`src/rtl/matrix_stream_loader.sv`:
```
// -----------------------------------------------------------------------------
// matrix_stream_loader
//   Fills a ROWS x COLS operand matrix from a DW-bit valid/ready element stream
//   and presents the whole matrix flattened to the compute array. Elements are
//   placed row-major, or column-major when transpose is latched at start. A load
//   can be cancelled with abort. Sits between the operand bus and the matrix
//   multiplier as the operand-A/B loader.
//
// Ports
//   clk_i          clock, all state on rising edge
//   reset_i        asynchronous active-high reset
//   start_i        begin a new load (sampled in IDLE only)
//   transpose_i    placement mode, latched on accepted start
//   abort_i        cancel the load in progress
//   in_valid_i     in_data_i carries an element
//   in_data_i      element data
//   in_ready_o     loader accepts an element this cycle
//   busy_o         load in progress
//   done_o         one-cycle pulse: matrix complete
//   matrix_valid_o data_out_o holds a complete matrix
//   elem_count_o   elements accepted in the current load
//   data_out_o     element (r,c) at bits [(r*COLS+c)*DW +: DW]
// -----------------------------------------------------------------------------

// Single storage element: one DW-bit register with write enable.
module matrix_stream_loader_cell #(
  parameter int DW = 32
) (
  input  logic          clk_i,
  input  logic          reset_i,
  input  logic          we_i,
  input  logic [DW-1:0] d_i,
  output logic [DW-1:0] q_o
);
  logic [DW-1:0] q_q;

  always_ff @(posedge clk_i or posedge reset_i) begin
    if (reset_i)   q_q <= '0;
    else if (we_i) q_q <= d_i;
  end

  assign q_o = q_q;
endmodule

module matrix_stream_loader #(
  parameter int ROWS = 4,
  parameter int COLS = 4,
  parameter int DW   = 32
) (
  input  logic                            clk_i,
  input  logic                            reset_i,
  input  logic                            start_i,
  input  logic                            transpose_i,
  input  logic                            abort_i,
  input  logic                            in_valid_i,
  input  logic [DW-1:0]                   in_data_i,
  output logic                            in_ready_o,
  output logic                            busy_o,
  output logic                            done_o,
  output logic                            matrix_valid_o,
  output logic [$clog2(ROWS*COLS+1)-1:0]  elem_count_o,
  output logic [ROWS*COLS*DW-1:0]         data_out_o
);
  localparam int N  = ROWS * COLS;
  localparam int CW = $clog2(N + 1);
  localparam int RW = (ROWS > 1) ? $clog2(ROWS) : 1;
  localparam int KW = (COLS > 1) ? $clog2(COLS) : 1;

  typedef enum logic [1:0] {S_IDLE, S_LOAD, S_DONE} state_t;

  // One accepted beat headed for the storage array.
  typedef struct packed {
    logic          en;
    logic [RW-1:0] row;
    logic [KW-1:0] col;
    logic [DW-1:0] data;
  } wr_req_t;

  state_t        state_q;
  logic          tr_q;
  logic [CW-1:0] cnt_q;
  logic [RW-1:0] r_q, r_d;
  logic [KW-1:0] c_q, c_d;
  logic          in_ready_q, busy_q, done_q, mvalid_q;
  logic          last;
  wr_req_t       wr;

  // abort beats a same-cycle beat: nothing is written on an abort cycle.
  assign wr.en   = (state_q == S_LOAD) && in_valid_i && in_ready_q && !abort_i;
  assign wr.row  = r_q;
  assign wr.col  = c_q;
  assign wr.data = in_data_i;

  assign last = (cnt_q == CW'(N - 1));

  // Next placement position. Row/col counters replace k/COLS, k%COLS (or the
  // ROWS pair when transposed) so no divider is needed.
  always_comb begin
    r_d = r_q;
    c_d = c_q;
    if (!tr_q) begin
      if (c_q == KW'(COLS - 1)) begin
        c_d = '0;
        r_d = r_q + 1'b1;
      end else begin
        c_d = c_q + 1'b1;
      end
    end else begin
      if (r_q == RW'(ROWS - 1)) begin
        r_d = '0;
        c_d = c_q + 1'b1;
      end else begin
        r_d = r_q + 1'b1;
      end
    end
  end

  always_ff @(posedge clk_i or posedge reset_i) begin
    if (reset_i) begin
      state_q    <= S_IDLE;
      tr_q       <= 1'b0;
      cnt_q      <= '0;
      r_q        <= '0;
      c_q        <= '0;
      in_ready_q <= 1'b0;
      busy_q     <= 1'b0;
      done_q     <= 1'b0;
      mvalid_q   <= 1'b0;
    end else begin
      case (state_q)
        S_IDLE: begin
          done_q <= 1'b0;
          if (start_i) begin
            state_q    <= S_LOAD;
            tr_q       <= transpose_i;
            cnt_q      <= '0;
            r_q        <= '0;
            c_q        <= '0;
            mvalid_q   <= 1'b0;
            in_ready_q <= 1'b1;
            busy_q     <= 1'b1;
          end
        end
        S_LOAD: begin
          if (abort_i) begin
            state_q    <= S_IDLE;
            cnt_q      <= '0;
            in_ready_q <= 1'b0;
            busy_q     <= 1'b0;
          end else if (wr.en) begin
            cnt_q <= cnt_q + 1'b1;
            if (last) begin
              state_q    <= S_DONE;
              in_ready_q <= 1'b0;
              busy_q     <= 1'b0;
              done_q     <= 1'b1;
              // Park the position; it is reloaded on the next start anyway.
              r_q        <= '0;
              c_q        <= '0;
            end else begin
              r_q <= r_d;
              c_q <= c_d;
            end
          end
        end
        S_DONE: begin
          // start here is deliberately dropped; it must come again in IDLE.
          state_q  <= S_IDLE;
          done_q   <= 1'b0;
          mvalid_q <= 1'b1;
        end
        default: state_q <= S_IDLE;
      endcase
    end
  end

  // Storage array, one cell per element, decoded from the write position.
  for (genvar gr = 0; gr < ROWS; gr++) begin : g_row
    for (genvar gc = 0; gc < COLS; gc++) begin : g_col
      logic we;
      assign we = wr.en && (wr.row == RW'(gr)) && (wr.col == KW'(gc));
      matrix_stream_loader_cell #(.DW(DW)) u_cell (
        .clk_i   (clk_i),
        .reset_i (reset_i),
        .we_i    (we),
        .d_i     (wr.data),
        .q_o     (data_out_o[(gr*COLS+gc)*DW +: DW])
      );
    end
  end

  assign in_ready_o     = in_ready_q;
  assign busy_o         = busy_q;
  assign done_o         = done_q;
  assign matrix_valid_o = mvalid_q;
  assign elem_count_o   = cnt_q;
endmodule

```
`config.mk`:
```
export PLATFORM = ihp-sg13g2
export DESIGN_NAME = matrix_stream_loader
export DESIGN_NICKNAME = d
export VERILOG_FILES = /design/src/rtl/matrix_stream_loader.sv
export SDC_FILE = /design/constraint.sdc
export NUM_CORES = 1
export LEC_CHECK = 0
export BUFFER_PORTS_ARGS = -buffer_cell sg13g2_buf_4
export CORE_ASPECT_RATIO = 0.7
export CORE_MARGIN = 22
export CORE_UTILIZATION = 44
export DETAILED_ROUTE_END_ITERATION = 7
export PLACE_DENSITY = 0.78
export SLEW_MARGIN = 40
export SYNTH_ARGS = -nofsm -noshare
export SYNTH_HDL_FRONTEND = slang
export SYNTH_SLANG_ARGS = --single-unit
```
`constraint.sdc`:
```
create_clock -name clk_i -period 35 [get_ports clk_i]
set_clock_uncertainty 0.1 [all_clocks]
set_input_delay 7 -clock clk_i [delete_from_list [all_inputs] [get_ports clk_i]]
set_output_delay 7 -clock clk_i [all_outputs]
set_load 0.01 [all_outputs]
```
# == Word-level counts from Yosys, hierarchy flattened ==
# Cells that the tools add are included.
# Widths: inputs -> output; s select.
# totals
input_bits,38
out_inout_bits,521
elab_cells,118
ff_bits,527
# classes
n_mux,35
n_eq_ne,17
reduce_logical,39
n_addsub,3
# ops
op,count
$mux 2,17
$logic_and 1x1->1,23
$mux 5,3
$pmux 2 s2,3
$eq 2x2->1 const B,5
$pmux 5 s2,1
$reduce_and 5->1,2
$mux 1,8
$ne 2x2->1 const B,4
$ne 4x3->1 const B,2
$reduce_and 4->1,2
$eq 2x1->1 const B,3
$logic_not 2->1,3
$ne 3x3->1 const B,2
$pmux 1 s2,3
$reduce_and 3->1,2
$reduce_bool 2->1,3
$add 5x1->5 const B,1
$eq 5x4->1 const B,1
$add 2x1->2 const B,2
$reduce_and 2->1,2
$reduce_or 2->1,1
$logic_not 1->1,1

# == Longest topological paths before layout ==
# Gate-level depths: netlist of the first run.
# depth
word_depth,7
mapped_depth,7
ltp_nobuf,4

# == Hierarchy ==
# A second synthesis of the first run with hierarchy kept.
# unflattened
hier_cells,1217
hier_area_um2,39111.2
# by_module_without_submodules
mod,cells_per_inst,seq_area_each_um2,instances,area_per_inst_um2
matrix_stream_loader_cell,69,1567.6,16,2338.8
matrix_stream_loader,113,734.8,1,1691.0

# == Worst setup path before layout of the first run ==
# No wires, ideal clock.
# synth_path
path_type,input-to-reg
start,input abort_i
end,register g_row[2].g_col[0].u_cell.q_q[0]
setup_time_ps,122
t_arrival_ps,7962
setup_slack_ps,26816
required_time_ps,34778
cell_stages,7
path_buffers,3
cell_sequence,buf_2 inv_2 nand4_1 buf_4 nor4_2 buf_8 mux2_1
# synth_between
elab_chain_len,4
# synth_lines
element,line_no,rtl
"start, declared",54,"input logic abort_i,"
$logic_not 1->1,89,assign wr.en = (state_q == S_LOAD) && in_valid_i && in_ready_q && !abort_i;
$logic_and 1x1->1,89,
$logic_and 1x1->1 (2 in a row),181,assign we = wr.en && (wr.row == RW'(gr)) && (wr.col == KW'(gc));
"end signal, assigned",39,else if (we_i) q_q <= d_i;
"end, declared",35,logic [DW-1:0] q_q;
# No other way between the ends.
# A chain may end at the register's enable or synchronous reset.

==> impl_metrics.env, run 1 <==
export IMPL_status="complete, but fails checks"
export IMPL_tightestPinTransition_ns=0.8409
export IMPL_reg2reg_depth=6
export IMPL_via_per_inst=6.372
export IMPL_ys_seq_area_share_pct=68.65
export IMPL_layout_setup_ws_ns=25.76
export IMPL_power_density_nw_per_um2=32.90
export IMPL_root_buffer="buf_16"
export IMPL_postCtsSetupBuffers=0
export IMPL_relSlewSlack_pct=66.46
export IMPL_worstReg2RegStart="busy_o$_DFFE_PP0P_"
export IMPL_diodes=0
export IMPL_r2r_end="g_row[2].g_col[1].u_cell.q_o[1]$_DFFE_PP0P_"
export IMPL_worstSkewPairLatency_ns=0.32
export IMPL_grt_setup_unrepaired="false"
export IMPL_pwr_share_clk_pct=35.8
export IMPL_fp_dieH_um=288.6
export IMPL_numCtsBuffers=83
export IMPL_cp_max_fo=8
export IMPL_violations="fanout limit"
export IMPL_peakVddDrop_uv=672.8
export IMPL_synth_simple_area_share_pct=1.679
export IMPL_grt_pass1_vias=14380
export IMPL_hold_start="state_q[1]$_DFFE_PP0P_"
export IMPL_tritoncts="done"
export IMPL_grt_max_degree=17
export IMPL_p_comb_share_pct=8.5
export IMPL_core_rowCount=64
export IMPL_final_max_slew_viol_count=0
export IMPL_drv_fanout=1
export IMPL_via_count=12800
export IMPL_grt_pass1_wl_mm=130.9
export IMPL_core_um2=84420
export IMPL_post_cts_resized=0
export IMPL_seqPwrFrac_pct=55.7
export IMPL_power_switching_uw=273.0
export IMPL_power_leakage_uw=2.665
export IMPL_ctsHoldBuffers=0
export IMPL_ys_warn_count=1
export IMPL_drive_gt1_share_pct=33.15
export IMPL_max_cap_violations=0
export IMPL_synth_comb_area_leader="multiplexers"
export IMPL_die_area_um2=113500
export IMPL_drtPass1Iterations=4
export IMPL_hold_depth=1
export IMPL_min_period_ns=9.237
export IMPL_wl_per_cell_um=45.98
export IMPL_end_kind="async pin"
export IMPL_drc_errors=0
export IMPL_fmax_mhz=108.3
export IMPL_critical_path_required_ns=35.04
export IMPL_die_w_um=393.4
export IMPL_cts_path_max_buffers=3
export IMPL_synth_xor_area_share_pct=0
export IMPL_port_buffers=558
export IMPL_fin_nets=2034
export IMPL_grt_overflow=0
export IMPL_post_route_period_util_pct=26.39
export IMPL_setup_total_negative_slack_ns=0
export IMPL_area_growth_pct=33.40
export IMPL_final_common_cell="buf_4"
export IMPL_io_pins=559
export IMPL_drt_iter0_markers=638
export IMPL_htree_levels=4
export IMPL_start_util_pct=44.55
export IMPL_nWellTaps=0
export IMPL_wl_mm=92.38
export IMPL_final_cell_mix="buf_4 (558), dfrbpq_1 (527), mux2_1 (514)"
export IMPL_worstSetupStartpointType="primary input"
export IMPL_finalSetupViolCount=0
export IMPL_power_internal_uw=1375
export IMPL_ys_seq_elements=527
export IMPL_clkTransAtPathRegs_ns=0.02
export IMPL_r2r_setup_slack_ns=32.39
export IMPL_syn_instance_count=1269
export IMPL_finalPower_uw=1651
export IMPL_switching_share_pct=16.54
export IMPL_muxShareOfSynthArea_pct=24.80
export IMPL_synth_area_per_cell_um2=29.64
export IMPL_ys_types=28
export IMPL_antenna_found_initial=0
export IMPL_cts_sinks=527
export IMPL_grt_use_total_pct=10.30
export IMPL_dp_hpwl_mm=74.07
export IMPL_worstHoldEndpoint="state_q[0]$_DFFE_PP0P_"
export IMPL_crit_type="in -> async"
export IMPL_place_ws_ns=25.42
export IMPL_critPathArrivalTime_ns=9.28
export IMPL_globalplace_congestion=0.5689
export IMPL_synth_nets=1307
export IMPL_final_hold_viol_count=0
export IMPL_ant_nets=0
export IMPL_synth_area_um2=37610
export IMPL_synth_compound_area_share_pct=0.6946
export IMPL_hold_class="reg -> reg"
## flip-flops by register name, indices dropped and copies added, names as in the netlist
register	count
c_q	2
matrix_valid_o	1
busy_o	1
elem_count_o	5
state_q	2
tr_q	1
done_o	1
g_row.g_col.u_cell.q_o	512
r_q	2
## Yosys cell counts
master,instances,area (um2)
dfrbpq_1,527,25820
mux2_1,514,9326
buf_1,70,508.0
buf_4,25,362.9
buf_8,21,495.3
buf_2,16,145.2
nand3_1,12,108.9
nand2_1,11,79.83
inv_1,10,54.43
nor2_1,9,65.32
a21oi_1,7,63.50
o21ai_1,7,63.50
nor4_2,6,130.6
a221oi_1,5,72.58
nand4_1,5,54.43
a21o_1,4,50.80
and2_1,4,36.29
nor2b_1,3,27.22
nand2b_1,2,18.14
nor3_1,2,18.14
nor3_2,2,32.66
a22oi_1,1,10.85
and3_1,1,12.70
inv_2,1,7.258
nor2_2,1,10.89
nor2b_2,1,12.70
nor4_1,1,10.89
or3_1,1,12.70
## area by class of cell
cell class / count / area (um2)
repair buffers: 774 / 9667
inverters: 11 / 61.69
clock inverters: 1 / 5.443
multi-input cells: 599 / 10220
clock buffers: 97 / 4400
flip-flops and latches: 527 / 25820
fillers: 3771 / 34250
## kinds of logic after synthesis
family | Yosys count
DFF | 527
muxes | 514
buffers and inverters | 143
and+or+nand+nor | 61
AOI/OAI and AO/OA | 24
## routing by layer
metal,wire length [um],up-vias,global-route usage (%)
Metal5,0,-,0
Metal3,39390,156,16.03
Metal2,51730,6330,25.99
Metal1,-,6316,-
Metal4,1256,0,0.1581
## metrics by stage
stage | cells | util, % | area [um2] | hold WS [ns]
2_1_floorplan | 1269 | - | 37610 | 0.1924
3_3_place_gp | 1911 | 54.21 | 45760 | 0.1962
3_5_place_dp | 1911 | 54.21 | 45760 | 0.2014
4_1_cts | 2009 | 59.43 | 50170 | 0.2081
5_1_grt | 2009 | 59.43 | 50170 | 0.2254
6_report | 2009 | 59.43 | 50170 | 0.2146
## critical path, stage by stage
cell   delay [ns]
buf_4        0.06
inv_1        0.13
buf_1        0.21
buf_1        0.26
buf_1        0.21
buf_1        0.23
buf_1        0.24
buf_1        0.23
buf_1        0.22
buf_1        0.24
buf_1        0.25
## power groups by stage
stage / Sequential (uW) / Clock [uW] / Combinational [uW]
CTS: 920 / 591 / 142
detailed placement: 925 / 0 / 142
finish: 920 / 591 / 140
floorplan: 949 / 0 / 44.0
global placement: 925 / 0 / 139
global route: 924 / 613 / 149
## how the worst max path moves through the flow
| stage | from | end | slack [ns] | depth (start not counted) |
|---|---|---|---|---|
| CTS | reset_i | g_row[0].g_col[3].u_cell.q_o[5]$_DFFE_PP0P_ | 25.78 | 11 |
| global placement | reset_i | g_row[2].g_col[3].u_cell.q_o[8]$_DFFE_PP0P_ | 25.55 | 11 |
| global route | reset_i | g_row[3].g_col[0].u_cell.q_o[8]$_DFFE_PP0P_ | 25.61 | 11 |
| floorplan | reset_i | busy_o$_DFFE_PP0P_ | 18.84 | 1 |
| detailed placement | reset_i | g_row[2].g_col[3].u_cell.q_o[8]$_DFFE_PP0P_ | 25.42 | 11 |
| finish | reset_i | g_row[0].g_col[3].u_cell.q_o[5]$_DFFE_PP0P_ | 25.76 | 11 |
Note: power is estimated with default switching activity, not from simulation.
==> run 2, diff against run 1 <==
--- a/config.mk
+++ b/config.mk
@@ -5,6 +5,7 @@
 export SDC_FILE = /design/constraint.sdc
 export NUM_CORES = 1
 export LEC_CHECK = 0
+export ABC_AREA = 1
 export BUFFER_PORTS_ARGS = -buffer_cell sg13g2_buf_4
 export CORE_ASPECT_RATIO = 0.7
 export CORE_MARGIN = 22
==> constraint.sdc (replaced) <==
create_clock -name clk_i -period 9.2 [get_ports clk_i]
set_clock_uncertainty 0.1 [all_clocks]
set_input_delay 1.84 -clock clk_i [delete_from_list [all_inputs] [get_ports clk_i]]
set_output_delay 1.84 -clock clk_i [all_outputs]
set_load 0.01 [all_outputs]
==> impl_metrics.env, run 2 <==
export IMPL_fmax_mhz=264.4
export IMPL_power_density_nw_per_um2=150.1
export IMPL_core_rowCount=64
export IMPL_htree_levels=4
export IMPL_nWellTaps=0
export IMPL_max_cap_violations=0
export IMPL_place_ws_ns=5.112
export IMPL_io_pins=559
export IMPL_grt_pass1_vias=16890
export IMPL_antenna_found_initial=0
export IMPL_synth_area_per_cell_um2=20.56
export IMPL_synth_common_cells="dfrbpq_1 (527), o21ai_1 (518), nand2_1 (503), buf_4 (62), buf_8 (50)"
export IMPL_drt_iter0_markers=978
export IMPL_end_kind="async pin"
export IMPL_start_util_pct=44.58
export IMPL_cts_sinks=527
export IMPL_grt_overflow=0
export IMPL_via_per_inst=6.282
export IMPL_area_growth_pct=32.69
export IMPL_grt_use_total_pct=10.77
export IMPL_drv_fanout=1
export IMPL_synth_area_um2=37680
export IMPL_r2r_setup_slack_ns=6.75
export IMPL_die_area_um2=113700
export IMPL_worstSkewPairLatency_ns=0.32
export IMPL_syn_instance_count=1833
export IMPL_worstHoldEndpoint="done_o$_DFFE_PP0P_"
export IMPL_core_um2=84540
export IMPL_min_period_ns=3.783
export IMPL_dp_hpwl_mm=78.36
export IMPL_fp_dieH_um=288.9
export IMPL_final_common_cell="buf_4"
export IMPL_ant_nets=0
export IMPL_ys_types=20
export IMPL_critPathArrivalTime_ns=3.81
export IMPL_yosys_area_top_type_share_pct=68.51
export IMPL_grt_pass1_wl_mm=141.4
export IMPL_fin_nets=2663
export IMPL_post_cts_resized=0
export IMPL_largest_reg_flops=512
export IMPL_tritoncts="done"
export IMPL_drive_gt1_share_pct=26.88
export IMPL_numCtsBuffers=83
export IMPL_ys_flop_type="dfrbpq_1"
export IMPL_worstSetupStartpointType="primary input"
export IMPL_postCtsSetupBuffers=0
export IMPL_hold_ws_ns=0.1893
export IMPL_layout_setup_ws_ns=5.417
export IMPL_ys_seq_elements=527
export IMPL_ctsHoldBuffers=0
export IMPL_hold_depth=2
export IMPL_drc_errors=0
export IMPL_wl_mm=97.80
export IMPL_setup_total_negative_slack_ns=0
export IMPL_yosysTopAreaCell="dfrbpq_1"
export IMPL_cp_max_fo=8
export IMPL_synth_nets=1871
export IMPL_diodes=0
export IMPL_power_leakage_uw=2.632
export IMPL_hold_start="done_o$_DFFE_PP0P_"
export IMPL_synth_area_leaders="dfrbpq_1 (69%), o21ai_1 (12%), nand2_1 (9.7%)"
export IMPL_reg2reg_depth=12
export IMPL_final_max_slew_viol_count=0
export IMPL_wl_per_cell_um=37.07
export IMPL_finalSetupViolCount=0
export IMPL_peakVddDrop_uv=2841
export IMPL_port_buffers=558
export IMPL_ys_seq_area_share_pct=68.51
export IMPL_root_buffer="buf_16"
export IMPL_crit_type="in -> async"
export IMPL_violations="fanout limit"
export IMPL_via_count=16570
export IMPL_tightestPinTransition_ns=0.4137
export IMPL_critical_path_required_ns=9.22
export IMPL_clkTransAtPathRegs_ns=0.03
export IMPL_grt_setup_unrepaired="false"
export IMPL_relSlewSlack_pct=83.50
export IMPL_globalplace_congestion=0.5732
export IMPL_final_cell_mix="buf_4 (558), dfrbpq_1 (527), o21ai_1 (518)"
export IMPL_grt_max_degree=17
export IMPL_hold_class="reg -> reg"
export IMPL_r2r_end="g_row[2].g_col[3].u_cell.q_o[2]$_DFFE_PP0P_"
export IMPL_status="complete, but fails checks"
export IMPL_final_hold_viol_count=0
export IMPL_ys_warn_count=1
export IMPL_post_route_period_util_pct=41.12
export IMPL_worstReg2RegStart="state_q[1]$_DFFE_PP0P_"
export IMPL_post_synth_top_count_cell="dfrbpq_1"
export IMPL_die_w_um=393.8
export IMPL_drtPass1Iterations=5
export IMPL_cts_path_max_buffers=3
==> run 2: changes by cell type after synthesis, sizes merged, moves of 4 or more <==
cell    before  now
nand2       11  550
mux2       514    1
o21ai        7  518
inv         11   50
buf        132  147
nand3       12    4
nor4         7    0
a221oi       5    0
nor2        10   15
a21o         4    0
and2         4    0
==> run 2: worst max path at each step <==
stage	startpoint	endpoint	slack, ns	cells past startpoint
after CTS	reset_i	g_row[3].g_col[1].u_cell.q_o[16]$_DFFE_PP0P_	5.46	10
after global routing	reset_i	g_row[3].g_col[1].u_cell.q_o[16]$_DFFE_PP0P_	5.31	10
after global placement	reset_i	g_row[0].g_col[2].u_cell.q_o[15]$_DFFE_PP0P_	5.30	10
after floorplan	reset_i	busy_o$_DFFE_PP0P_	2.60	1
after detailed placement	reset_i	g_row[2].g_col[0].u_cell.q_o[17]$_DFFE_PP0P_	5.11	10
final	reset_i	g_row[2].g_col[0].u_cell.q_o[17]$_DFFE_PP0P_	5.42	10
==> run 2: power by group <==
group | internal [uW] | switching (uW)
Clock | 1530 | 707
Combinational | 619 | 565
Sequential | 3840 | 245
Total | 5980 | 1520
==> run 2: final cells by class <==
class	count	area, um2
clock inverter	1	5.443
multi-input combinational	1109	9244
clock buffer	97	4400
fill	4056	34540
inverter	50	286.7
timing repair buffer	854	10250
sequential	527	25820
==> run 2: cell families after synthesis <==
group	share of synthesized area (%)
DFF	68.51
muxes	0.04815
buffers and inverters	6.957
AOI/OAI and AO/OA	12.64
and+or+nand+nor	11.84
==> run 2: per-layer routing <==
layer	up-vias	GRT usage [%]	wire length, um
Metal1	8049	-	-
Metal2	8143	28.01	54850
Metal3	379	16.14	40520
Metal4	0	0.08446	2426
Metal5	-	0	0
==> run 2: critical path: stages <==
cell,delay [ns]
buf_4,0.06
inv_2,0.07
buf_1,0.19
buf_1,0.23
buf_1,0.23
buf_1,0.24
buf_1,0.22
buf_1,0.24
buf_1,0.22
buf_1,0.27
==> run 2: metrics by stage <==
stage,util (%),power (uW),cell area [um2],cells
final,59.15,7504,50000,2638
after global routing,59.15,7717,50000,2638
after CTS,59.15,7521,50000,2638
after detailed placement,53.94,5288,45600,2540
after global placement,53.94,5240,45600,2540
after floorplan,-,4473,37690,1833
==> run 3, diff against run 2 <==
--- a/config.mk
+++ b/config.mk
@@ -5,13 +5,13 @@
 export SDC_FILE = /design/constraint.sdc
 export NUM_CORES = 1
 export LEC_CHECK = 0
-export ABC_AREA = 1
+export ABC_AREA = 0
 export BUFFER_PORTS_ARGS = -buffer_cell sg13g2_buf_4
 export CORE_ASPECT_RATIO = 0.7
 export CORE_MARGIN = 22
 export CORE_UTILIZATION = 44
 export DETAILED_ROUTE_END_ITERATION = 7
-export PLACE_DENSITY = 0.78
+export PLACE_DENSITY = 0.8
 export SLEW_MARGIN = 40
 export SYNTH_ARGS = -nofsm -noshare
 export SYNTH_HDL_FRONTEND = slang
==> constraint.sdc (replaced) <==
create_clock -name clk_i -period 3.45 [get_ports clk_i]
set_clock_uncertainty 0.1 [all_clocks]
set_input_delay 0.69 -clock clk_i [delete_from_list [all_inputs] [get_ports clk_i]]
set_output_delay 0.69 -clock clk_i [all_outputs]
set_load 0.01 [all_outputs]
==> impl_metrics.env, run 3 (same netlist as run 1, synthesis figures left out) <==
export IMPL_grt_util_metal3_pct=16.10
export IMPL_worstReg2RegStart="state_q[0]$_DFFE_PP0P_"
export IMPL_area_growth_pct=33.85
export IMPL_power_internal_uw=13950
export IMPL_ctsHoldBuffers=0
export IMPL_hold_class="reg -> reg"
export IMPL_power_leakage_uw=2.665
export IMPL_wl_mm=93.00
export IMPL_largest_reg_flops=512
export IMPL_crit_type="in -> reg"
export IMPL_tritoncts="done"
export IMPL_status="complete, but fails checks"
export IMPL_io_pins=559
export IMPL_fin_nets=2047
export IMPL_violations="fanout limit"
export IMPL_diodes=0
export IMPL_final_hold_viol_count=0
export IMPL_die_w_um=393.4
export IMPL_core_rowCount=64
export IMPL_grt_busiest_layer="Metal2"
export IMPL_fmax_mhz=399.2
export IMPL_critPathArrivalTime_ns=2.60
export IMPL_drt_iter0_markers=629
export IMPL_max_cap_violations=0
export IMPL_setup_total_negative_slack_ns=0
export IMPL_finalSetupViolCount=0
export IMPL_switching_share_pct=16.60
export IMPL_final_max_slew_viol_count=0
export IMPL_via_per_inst=6.364
export IMPL_relSlewSlack_pct=70.34
export IMPL_power_switching_uw=2779
export IMPL_numCtsBuffers=83
export IMPL_seqPwrFrac_pct=55.7
export IMPL_final_common_cell="buf_4"
export IMPL_wl_per_cell_um=46.00
export IMPL_post_cts_resized=0
export IMPL_start_util_pct=44.55
export IMPL_r2r_setup_slack_ns=1.12
export IMPL_nWellTaps=0
export IMPL_drv_fanout=1
export IMPL_dpl_cell_count=1924
export IMPL_grt_pass1_wl_mm=131.3
export IMPL_p_comb_share_pct=8.5
export IMPL_postCtsSetupBuffers=0
export IMPL_worstSkewPairLatency_ns=0.32
export IMPL_peakVddDrop_uv=16750
export IMPL_fp_dieH_um=288.6
export IMPL_reg2reg_depth=5
export IMPL_fin_cells=2022
export IMPL_antenna_found_initial=0
export IMPL_via_count=12870
export IMPL_ant_nets=0
export IMPL_min_period_ns=2.505
export IMPL_drtPass1Iterations=4
export IMPL_hold_start="g_row[3].g_col[3].u_cell.q_o[3]$_DFFE_PP0P_"
export IMPL_grt_use_total_pct=10.34
export IMPL_final_cell_mix="buf_4 (559), dfrbpq_1 (527), mux2_1 (514)"
export IMPL_end_kind="register"
export IMPL_post_route_period_util_pct=72.61
export IMPL_grtUsagemetal4_pct=0.09929
export IMPL_worstHoldEndpoint="g_row[3].g_col[3].u_cell.q_o[3]$_DFFE_PP0P_"
export IMPL_metal2_usage_pct=26.12
export IMPL_cp_max_fo=8
export IMPL_grt_overflow=0
export IMPL_htree_levels=4
export IMPL_core_um2=84420
export IMPL_pwr_share_clk_pct=35.8
export IMPL_cts_path_max_buffers=3
export IMPL_clkTransAtPathRegs_ns=0.02
export IMPL_drive_gt1_share_pct=33.93
export IMPL_worstSetupStartpointType="primary input"
export IMPL_root_buffer="buf_16"
export IMPL_grt_max_degree=17
export IMPL_hold_depth=1
export IMPL_critical_path_required_ns=3.55
export IMPL_dp_hpwl_mm=73.84
export IMPL_grt_pass1_vias=14460
export IMPL_drc_errors=0
export IMPL_cts_sinks=527
export IMPL_die_area_um2=113500
export IMPL_power_density_nw_per_um2=332.4
export IMPL_globalplace_congestion=0.5718
export IMPL_tightestPinTransition_ns=0.7437
export IMPL_r2r_end="g_row[2].g_col[1].u_cell.q_o[9]$_DFFE_PP0P_"
export IMPL_port_buffers=558
export IMPL_grt_setup_unrepaired="false"
run 3: per-layer routing:
metal | wire [um] | vias to the layer above
Metal1 | - | 6341
Metal2 | 52230 | 6391
Metal3 | 39600 | 133
Metal4 | 1170 | 2
Metal5 | 7 | -
run 3: worst max-delay path by stage:
stage / startpoint / end
floorplan: reset_i / busy_o$_DFFE_PP0P_
global placement: in_valid_i / g_row[2].g_col[1].u_cell.q_o[29]$_DFFE_PP0P_
detailed placement: in_valid_i / g_row[2].g_col[1].u_cell.q_o[31]$_DFFE_PP0P_
CTS: in_valid_i / g_row[2].g_col[1].u_cell.q_o[2]$_DFFE_PP0P_
global route: in_valid_i / g_row[2].g_col[1].u_cell.q_o[0]$_DFFE_PP0P_
finish: in_valid_i / g_row[2].g_col[1].u_cell.q_o[9]$_DFFE_PP0P_
run 3: through the flow:
stage / cell area (um2) / power [uW] / worst slack (ns) / utilization [%] / hold slack (ns)
5_1_grt: 50340 / 17100 / 0.7806 / 59.63 / 0.2244
4_1_cts: 50340 / 16770 / 0.9134 / 59.63 / 0.2200
3_5_place_dp: 45930 / 10830 / 0.5570 / 54.41 / 0.2112
6_report: 50340 / 16730 / 0.9451 / 59.63 / 0.2162
2_1_floorplan: 37610 / 9877 / 0.1932 / - / 0.1924
3_3_place_gp: 45930 / 10790 / 0.6290 / 54.41 / 0.2111
run 3: power by group through the flow:
stage               Combinational, uW  Clock [uW]  Sequential (uW)
floorplan                         445           0             9430
finish                           1420        5990             9330
global placement                 1410           0             9380
detailed placement               1450           0             9380
CTS                              1440        6000             9330
global route                     1520        6210             9370
run 3: area by class of cell:
class	count	area, um2
timing repair buffer	787	9830
multi-input combinational	599	10220
clock buffer	97	4400
fill	3757	34080
sequential	527	25820
clock inverter	1	5.443
inverter	11	67.13
run 3: worst max-delay path: stages:
cell and delay, ns:
buf_4 0.07, and2_1 0.12, nand4_1 0.45, nor4_2 0.72, buf_1 0.34, mux2_1 0.21
